<file path="config.mk">
export PLATFORM = asap7
export DESIGN_NAME = bot_permuter_stream_flat
export DESIGN_NICKNAME = d
export VERILOG_FILES = /design/src/rtl/bot_permuter_pkg.sv /design/src/rtl/bot_permuter_stream_if.sv /design/src/rtl/bot_permute_select.sv /design/src/rtl/bot_permuter_stream.sv /design/src/flat_wrapper.sv
export SDC_FILE = /design/constraint.sdc
export NUM_CORES = 1
export LEC_CHECK = 0
export ABC_AREA = 0
export BUFFER_PORTS_ARGS = -buffer_cell BUFx3_ASAP7_75t_R
export CORE_MARGIN = 2.5
export CORE_UTILIZATION = 50
export CORNER = TC
export CTS_CLUSTER_SIZE = 20
export DETAILED_ROUTE_END_ITERATION = 6
export GPL_TIMING_DRIVEN = 0
export PLACE_DENSITY = 0.75
export SYNTH_ARGS = -nofsm -noshare
export SYNTH_HDL_FRONTEND = slang
export SYNTH_SLANG_ARGS = --single-unit
export TNS_END_PERCENT = 20
</file>
<file path="constraint.sdc">
# times in ps, capacitances in fF
create_clock -name clk -period 300 [get_ports clk]
set_clock_uncertainty 15 [all_clocks]
set_input_delay 15 -clock clk [delete_from_list [all_inputs] [get_ports clk]]
set_output_delay 15 -clock clk [all_outputs]
set_load 1 [all_outputs]
</file>
<file path="src/rtl/bot_permuter_pkg.sv">
// Shared constants for the bottom permuter: permutation indices, (f,s,t) table
// and the one-var / two-var group lists.
package bot_permuter_pkg;

  localparam logic [2:0] PERM_ABC  = 3'd5;
  localparam logic [2:0] PERM_ACB  = 3'd4;
  localparam logic [2:0] PERM_BAC  = 3'd3;
  localparam logic [2:0] PERM_BCA  = 3'd2;
  localparam logic [2:0] PERM_CAB  = 3'd1;
  localparam logic [2:0] PERM_CBA  = 3'd0;
  localparam logic [2:0] PERM_NONE = 3'd7;

  // Element k is a group number; [0] is the first list entry.
  localparam logic [2:0][2:0] ONE_VAR_GROUPS = {3'd4, 3'd2, 3'd1};
  localparam logic [2:0][2:0] TWO_VAR_GROUPS = {3'd3, 3'd5, 3'd6};

  typedef struct packed {
    logic [1:0] f;
    logic [1:0] s;
    logic [1:0] t;
  } perm_fst_t;

  function automatic perm_fst_t perm_lookup(input logic [2:0] idx);
    perm_fst_t p;
    case (idx)
      PERM_ABC: p = '{f: 2'd0, s: 2'd1, t: 2'd2};
      PERM_ACB: p = '{f: 2'd0, s: 2'd2, t: 2'd1};
      PERM_BAC: p = '{f: 2'd1, s: 2'd0, t: 2'd2};
      PERM_BCA: p = '{f: 2'd1, s: 2'd2, t: 2'd0};
      PERM_CAB: p = '{f: 2'd2, s: 2'd0, t: 2'd1};
      PERM_CBA: p = '{f: 2'd2, s: 2'd1, t: 2'd0};
      default:  p = '{f: 2'd0, s: 2'd1, t: 2'd2};
    endcase
    return p;
  endfunction

endpackage

</file>
<file path="src/rtl/bot_permuter_stream_if.sv">
// Stream bus of the bottom permuter: burst input side and permuted-word output side.
// Optional stats signals appear when BOT_PERMUTER_STATS_EN is defined.
interface bot_permuter_stream_if #(
  parameter int unsigned VAR_COUNT        = 7,
  parameter int unsigned EXTRA_DATA_WIDTH = 12
);
  localparam int unsigned BOT_W = 32'd1 << VAR_COUNT;

  logic                        inValid;
  logic                        inReady;
  logic [BOT_W-1:0]            botIn;
  logic [5:0]                  validPermutesIn;
  logic [EXTRA_DATA_WIDTH-1:0] extraDataIn;
  logic                        outValid;
  logic                        outReady;
  logic [BOT_W-1:0]            permutedBot;
  logic [2:0]                  selectedPermutationOut;
  logic                        lastOfBurst;
  logic [EXTRA_DATA_WIDTH-1:0] extraDataOut;
`ifdef BOT_PERMUTER_STATS_EN
  logic [31:0]                 emittedCount;
  logic [31:0]                 burstCount;
`endif

  modport master (
    output inValid, botIn, validPermutesIn, extraDataIn, outReady,
    input  inReady, outValid, permutedBot, selectedPermutationOut, lastOfBurst, extraDataOut
`ifdef BOT_PERMUTER_STATS_EN
    , emittedCount, burstCount
`endif
  );

  modport slave (
    input  inValid, botIn, validPermutesIn, extraDataIn, outReady,
    output inReady, outValid, permutedBot, selectedPermutationOut, lastOfBurst, extraDataOut
`ifdef BOT_PERMUTER_STATS_EN
    , emittedCount, burstCount
`endif
  );

endinterface

</file>
<file path="src/rtl/bot_permute_select.sv">
// Combinational group shuffle: applies permutation index sel to the top three
// variables of bot. Groups 0 and 7 pass through.
module bot_permute_select
  import bot_permuter_pkg::*;
#(
  parameter int unsigned VAR_COUNT = 7
) (
  input  logic [(32'd1 << VAR_COUNT)-1:0] bot,
  input  logic [2:0]                      sel,
  output logic [(32'd1 << VAR_COUNT)-1:0] permuted
);
  localparam int unsigned BOT_W = 32'd1 << VAR_COUNT;
  localparam int unsigned G     = BOT_W / 8;

  logic [G-1:0] grp_in  [8];
  logic [G-1:0] grp_out [8];
  perm_fst_t    p;

  always_comb begin
    p = perm_lookup(sel);
    for (int g = 0; g < 8; g++) grp_in[g] = bot[g*G +: G];
    grp_out = grp_in;
    grp_out[ONE_VAR_GROUPS[0]] = grp_in[ONE_VAR_GROUPS[p.f]];
    grp_out[ONE_VAR_GROUPS[1]] = grp_in[ONE_VAR_GROUPS[p.s]];
    grp_out[ONE_VAR_GROUPS[2]] = grp_in[ONE_VAR_GROUPS[p.t]];
    grp_out[TWO_VAR_GROUPS[0]] = grp_in[TWO_VAR_GROUPS[p.f]];
    grp_out[TWO_VAR_GROUPS[1]] = grp_in[TWO_VAR_GROUPS[p.s]];
    grp_out[TWO_VAR_GROUPS[2]] = grp_in[TWO_VAR_GROUPS[p.t]];
    permuted = '0;
    for (int g = 0; g < 8; g++) permuted[g*G +: G] = grp_out[g];
  end

endmodule

</file>
<file path="src/rtl/bot_permuter_stream.sv">
// Streaming bottom permuter: active + pending burst slots feeding a registered
// output word per cycle. Define BOT_PERMUTER_STATS_EN for emitted/burst counters.
module bot_permuter_stream
  import bot_permuter_pkg::*;
#(
  parameter int unsigned VAR_COUNT        = 7,
  parameter int unsigned EXTRA_DATA_WIDTH = 12,
  parameter int unsigned RST_PIPE_CYCLES  = 2
) (
  input logic                   clk,
  input logic                   rst,
  bot_permuter_stream_if.slave  bus
);
  localparam int unsigned BOT_W = 32'd1 << VAR_COUNT;
  localparam int unsigned XW    = EXTRA_DATA_WIDTH;

  // Reset retiming chain; run drops once rst has traversed every stage.
  logic [RST_PIPE_CYCLES-1:0] rst_pipe;
  logic run, ready_ok;

  always_ff @(posedge clk) begin
    rst_pipe[0] <= rst;
    for (int i = 1; i < int'(RST_PIPE_CYCLES); i++) rst_pipe[i] <= rst_pipe[i-1];
  end

  assign run      = rst_pipe[RST_PIPE_CYCLES-1];
  assign ready_ok = rst && (&rst_pipe);

  logic [5:0]       act_mask,  act_mask_nxt;
  logic [BOT_W-1:0] act_bot,   act_bot_nxt;
  logic [XW-1:0]    act_extra, act_extra_nxt;
  logic             pend_valid, pend_valid_nxt;
  logic [5:0]       pend_mask,  pend_mask_nxt;
  logic [BOT_W-1:0] pend_bot,   pend_bot_nxt;
  logic [XW-1:0]    pend_extra, pend_extra_nxt;
  logic             out_valid,  out_valid_nxt;
  logic [2:0]       out_sel,    out_sel_nxt;
  logic             out_last,   out_last_nxt;
  logic [BOT_W-1:0] out_bot,    out_bot_nxt;
  logic [XW-1:0]    out_extra,  out_extra_nxt;
  logic             in_ready,   in_ready_nxt;

  logic [2:0]       emit_idx;
  logic [5:0]       rem_mask;
  logic             adv, emit, act_free, accept;
  logic [BOT_W-1:0] perm_bot;

  bot_permute_select #(.VAR_COUNT(VAR_COUNT)) u_select (
    .bot      (act_bot),
    .sel      (emit_idx),
    .permuted (perm_bot)
  );

  always_comb begin
    emit_idx = PERM_NONE;
    for (int i = 0; i < 6; i++) if (act_mask[i]) emit_idx = 3'(i);
    rem_mask = act_mask & ~(6'd1 << emit_idx);
    adv      = !out_valid || bus.outReady;
    emit     = adv && (act_mask != 6'd0);
    act_free = (act_mask == 6'd0) || (emit && (rem_mask == 6'd0));
    // Empty-mask bursts handshake but never occupy a slot.
    accept   = bus.inValid && in_ready && (bus.validPermutesIn != 6'd0);

    act_mask_nxt   = emit ? rem_mask : act_mask;
    act_bot_nxt    = act_bot;
    act_extra_nxt  = act_extra;
    pend_valid_nxt = pend_valid;
    pend_mask_nxt  = pend_mask;
    pend_bot_nxt   = pend_bot;
    pend_extra_nxt = pend_extra;

    if (act_free && pend_valid) begin
      act_mask_nxt   = pend_mask;
      act_bot_nxt    = pend_bot;
      act_extra_nxt  = pend_extra;
      pend_valid_nxt = 1'b0;
    end else if (act_free && accept) begin
      act_mask_nxt  = bus.validPermutesIn;
      act_bot_nxt   = bus.botIn;
      act_extra_nxt = bus.extraDataIn;
    end else if (accept) begin
      pend_valid_nxt = 1'b1;
      pend_mask_nxt  = bus.validPermutesIn;
      pend_bot_nxt   = bus.botIn;
      pend_extra_nxt = bus.extraDataIn;
    end

    out_valid_nxt = out_valid;
    out_sel_nxt   = out_sel;
    out_last_nxt  = out_last;
    out_bot_nxt   = out_bot;
    out_extra_nxt = out_extra;
    if (adv) begin
      out_valid_nxt = emit;
      out_sel_nxt   = emit ? emit_idx : PERM_NONE;
      out_last_nxt  = emit && (rem_mask == 6'd0);
      if (emit) begin
        out_bot_nxt   = perm_bot;
        out_extra_nxt = act_extra;
      end
    end

    in_ready_nxt = ready_ok && !pend_valid_nxt;
  end

  always_ff @(posedge clk) begin
    if (!run) begin
      act_mask   <= 6'd0;
      pend_valid <= 1'b0;
      out_valid  <= 1'b0;
      out_sel    <= PERM_NONE;
      out_last   <= 1'b0;
      in_ready   <= 1'b0;
    end else begin
      act_mask   <= act_mask_nxt;
      pend_valid <= pend_valid_nxt;
      out_valid  <= out_valid_nxt;
      out_sel    <= out_sel_nxt;
      out_last   <= out_last_nxt;
      in_ready   <= in_ready_nxt;
    end
  end

  // Payload registers are qualified by the masks/valids above, so no reset.
  always_ff @(posedge clk) begin
    act_bot    <= act_bot_nxt;
    act_extra  <= act_extra_nxt;
    pend_mask  <= pend_mask_nxt;
    pend_bot   <= pend_bot_nxt;
    pend_extra <= pend_extra_nxt;
    out_bot    <= out_bot_nxt;
    out_extra  <= out_extra_nxt;
  end

  assign bus.inReady                = in_ready;
  assign bus.outValid               = out_valid;
  assign bus.permutedBot            = out_bot;
  assign bus.selectedPermutationOut = out_sel;
  assign bus.lastOfBurst            = out_last;
  assign bus.extraDataOut           = out_extra;

`ifdef BOT_PERMUTER_STATS_EN
  logic [31:0] emitted_cnt, burst_cnt;

  always_ff @(posedge clk) begin
    if (!run) begin
      emitted_cnt <= 32'd0;
      burst_cnt   <= 32'd0;
    end else if (out_valid && bus.outReady) begin
      emitted_cnt <= emitted_cnt + 32'd1;
      if (out_last) burst_cnt <= burst_cnt + 32'd1;
    end
  end

  assign bus.emittedCount = emitted_cnt;
  assign bus.burstCount   = burst_cnt;
`else
  // statistics counters not built
`endif

endmodule

</file>
<file path="src/flat_wrapper.sv">
// flat-port wrapper written by rule: the top's interface ports become plain ports
module bot_permuter_stream_flat import bot_permuter_pkg::*;
#(
  parameter int unsigned VAR_COUNT        = 7,
  parameter int unsigned EXTRA_DATA_WIDTH = 12,
  parameter int unsigned RST_PIPE_CYCLES  = 2
)
  (clk, rst, bus_inValid, bus_botIn, bus_validPermutesIn, bus_extraDataIn, bus_outReady, bus_inReady, bus_outValid, bus_permutedBot, bus_selectedPermutationOut, bus_lastOfBurst, bus_extraDataOut);
  bot_permuter_stream_if #(.VAR_COUNT(VAR_COUNT), .EXTRA_DATA_WIDTH(EXTRA_DATA_WIDTH)) bus_i ();
  input logic clk;
  input logic rst;
  input wire logic [$bits(bus_i.inValid)-1:0] bus_inValid;
  input wire logic [$bits(bus_i.botIn)-1:0] bus_botIn;
  input wire logic [$bits(bus_i.validPermutesIn)-1:0] bus_validPermutesIn;
  input wire logic [$bits(bus_i.extraDataIn)-1:0] bus_extraDataIn;
  input wire logic [$bits(bus_i.outReady)-1:0] bus_outReady;
  output wire logic [$bits(bus_i.inReady)-1:0] bus_inReady;
  output wire logic [$bits(bus_i.outValid)-1:0] bus_outValid;
  output wire logic [$bits(bus_i.permutedBot)-1:0] bus_permutedBot;
  output wire logic [$bits(bus_i.selectedPermutationOut)-1:0] bus_selectedPermutationOut;
  output wire logic [$bits(bus_i.lastOfBurst)-1:0] bus_lastOfBurst;
  output wire logic [$bits(bus_i.extraDataOut)-1:0] bus_extraDataOut;
  assign bus_i.inValid = bus_inValid;
  assign bus_i.botIn = bus_botIn;
  assign bus_i.validPermutesIn = bus_validPermutesIn;
  assign bus_i.extraDataIn = bus_extraDataIn;
  assign bus_i.outReady = bus_outReady;
  assign bus_inReady = bus_i.inReady;
  assign bus_outValid = bus_i.outValid;
  assign bus_permutedBot = bus_i.permutedBot;
  assign bus_selectedPermutationOut = bus_i.selectedPermutationOut;
  assign bus_lastOfBurst = bus_i.lastOfBurst;
  assign bus_extraDataOut = bus_i.extraDataOut;
  bot_permuter_stream #(.VAR_COUNT(VAR_COUNT), .EXTRA_DATA_WIDTH(EXTRA_DATA_WIDTH), .RST_PIPE_CYCLES(RST_PIPE_CYCLES)) u_core (.clk(clk), .rst(rst), .bus(bus_i));
endmodule
</file>
==> flow_summary.yaml <==
detailed_routing:
  postRouteAntennaNets: 0
  drt_iter0_drc: 695
  wirelength_m2_mm: 3.27
  wl_m3_mm: 4.75
  viasPerCell: 7.84
  wirelength_mm: 10.1
  drc: 0
  vias: 27640
  wl_m4_mm: 1.61
  wl_per_cell_um: 2.86
  maxUsedRoutingLayer: "M6"
  drt-pass1-iter-count: 4
run_status:
  violations: "setup timing"
  status: "finished with violations"
yosys:
  synth_cell_type_count: 32
  ys.flop_type: "DFFHQNx1"
  syn_inst: 2385
  synth_area_per_cell_um2: 0.126
  ys_seq_area_share_pct: 42.7
  syn_area_um2: 301
  synth_seq_cells: 441
  yosysWarnings: 1
  syn-num-nets: 2535
  synth-async-reset-ratio_pct: 0
sta:
  fin_crit_sh_pct: 119
  setup_ws_ps: -56.8
  setup_violations: 383
  fmax_mhz: 2800
  period_minus_slack_ps: 357
  tightest_slew_ps: 69.5
  slew_violations: 0
  slew_headroom_pct: 78.3
  hold_viol_final: 0
  rsz0062_at_grt: "true"
floorplanning:
  die_x_um: 29.6
  dieArea_um2: 873
  die_h_um: 29.6
  rows: 90
  floorplan.initialDensity_pct: 50.7
  core_um2: 594
  boundaryPins: 296
placed_design:
  dp_cells: 2860
  place_congestion: 0.632
  port-buffer-count: 295
  dp_hpwl_mm: 7.15
layout:
  final_cells: 3525
  drive_gt1_share_pct: 47.9
  postLayoutCoreUtil_pct: 66.4
  final_nets: 3488
  area.growth.synth_to_final_pct: 31.0
  fillers: 2826
  antenna_cells: 0
critical_path:
  max_stage_delay_ps: 53
  critPathLaunchType: "register"
  end_kind: "register"
  path_cells: "BUFx6f, OA211x2, OA21x2, OA21x2, OA21x2, BUFx6f, BUFx12f, AO22x1, AO221x1"
  crit_type: "reg -> reg"
  cp_slowest_cell: "DFFHQNx1"
  cp_data_arrival_time_ps: 429
  worstPathRequired_ps: 372
  cp_max_fo: 10
  cpMostUsedCell: "OA21x2"
clock_network:
  numClockSinks: 441
  htreeDepth: 1
  clk_pin_slew_ps: 18
  worstSkewPairLatency_ps: 100
  cts_buffers: 26
  clockRootBuffer: "BUFx8"
  clk_path_buf_depth: 3
  cts_tree: "built"
global_route:
  grt_pass1_vias: 24936
  gr-total-overflow: 0
  grt_pass1_wl_mm: 14.5
  grt_usage_pct: 13.2
  grt_max_degree: 21
power_and_ir_drop:
  powerDensity_nw_per_um2: 13800
  power.leakage_nw: 394
  irDropWorstVdd_uv: 5010
flow_run:
  max_cap_violations: 0
min_path:
  hold_class: "in -> reg"
==> final cells by class <==
cell class	count	area (um2)	area share [%]
plain buffers	204	21.6	5.47
clock buffers	34	8.86	2.24
clock inverters	1	0.350	0.0886
inverters	436	19.1	4.84
multi-input cells	1304	138	35.1
flip-flops and latches	441	129	32.6
well taps	180	5.25	1.33
repair buffers	925	72.6	18.4
==> critical path: cells and delay by family (launching register included) <==
family                 cells  cell delay (ps)
buffers and inverters      3               76
DFF                        1               53
AOI/OAI and AO/OA          6              195
==> synth_stat cells (2+ instances only) <==
cell type  number  share of area, %
DFFHQNx1      441                43
INVx1         435               6.3
AO21x1        255               7.4
AND2x2        180               5.2
BUFx2         176               4.3
AO22x1        150               6.5
AND3x1        149               4.3
AO221x1       148               7.2
OA21x2         96               3.3
OR3x1          84               2.4
OA211x2        82               3.2
NAND2x1        60               1.7
OA22x2         20              0.97
AOI22x1        18              0.87
AOI21x1        15              0.58
BUFx6f         15              0.73
NOR2x1         15              0.44
BUFx3          11              0.32
AOI211x1        6              0.35
OA222x2         6              0.35
AO32x1          5              0.19
OR2x2           5              0.15
AND4x1          2             0.068
OAI21x1         2             0.077
OR4x1           2             0.068
==> logic make-up (layout without fill, tap and decap cells) <==
group	after synthesis	after routing	share of synthesized area, %
buffers and inverters	640	1600	11.8
AO/OA/AOI/OAI	805	805	31.0
flip-flops	441	441	42.7
AND/OR/NAND/NOR	499	499	14.6
==> registers in the layout, summed over array words and instances, names as in the netlist, 3 cells and up <==
register / flops
u_core.pend_bot: 128
u_core.act_extra: 12
u_core.act_mask: 6
u_core.bus.permutedBot: 128
u_core.pend_extra: 12
u_core.bus.extraDataOut: 12
u_core.act_bot: 128
u_core.pend_mask: 6
u_core.bus.selectedPermutationOut: 3
==> layer usage <==
| metal | vias up | GRT usage (%) |
|---|---|---|
| M2 | 14613 | 28.4 |
| M6 | 0 | 0 |
| M3 | 2595 | 26.7 |
| M4 | 349 | 5.77 |
| M1 | 10077 | - |
| M5 | 6 | 3.56 |
| M7 | - | 0 |
==> path summary, 6_finish.rpt <==
check | from | end | cells after the start | slack (ps)
setup / recovery | u_core.act_mask[3] | u_core.act_bot[46] | 9 | -57
hold / removal | bus_botIn[118] | u_core.pend_bot[118] | 7 | 4
setup reg to reg | u_core.act_mask[3] | u_core.act_bot[46] | 9 | -57
hold reg to reg | u_core.rst_pipe[0] | u_core.rst_pipe[1] | 1 | 32
==> what timing repair did <==
item / CTS / global route
gates resized for setup: 94 / 123
pin swaps: 9 / 29
hold buffers: 584 / 22
hold endpoints to repair: 299 / 17
endpoints found under the setup margin: 434 / 434
setup buffers: 12 / 8
cloned: 2 / 2
==> placed cells by master, fill, tap and decap left out, types with 38 or more instances in the layout <==
cell type / n
AO21x1: 253
BUFx6f: 38
OA21x2: 96
BUFx3: 363
OR3x1: 82
AO221x1: 148
DFFHQNx1: 441
AND3x1: 146
AND2x2: 177
AO22x1: 119
NAND2x1: 56
BUFx2: 701
INVx1: 434
OA211x2: 82
==> per-stage QoR <==
stage | setup slack, ps | setup TNS (ps) | hold slack, ps | cell area (um2) | power (mW)
finish | -56.8 | -13823 | 3.92 | 395 | 5.45
global route | -56.8 | -15807 | 1.32 | 395 | 5.58
CTS | -49.7 | -12702 | -46.9 | 389 | 5.41
detailed placement | -67.9 | -18877 | 7.27 | 333 | 4.11
global placement | -68.2 | -18624 | 7.41 | 333 | 4.09
floorplan | -14.6 | -2927 | -10.6 | 302 | 3.48
==> power by group <==
group | switching, mW | internal (mW) | total [mW]
clock | 0.607 | 0.616 | 1.22
sequential | 0.160 | 2.39 | 2.55
combinational | 0.732 | 0.946 | 1.68
Note: power is estimated with default switching activity, not from simulation.
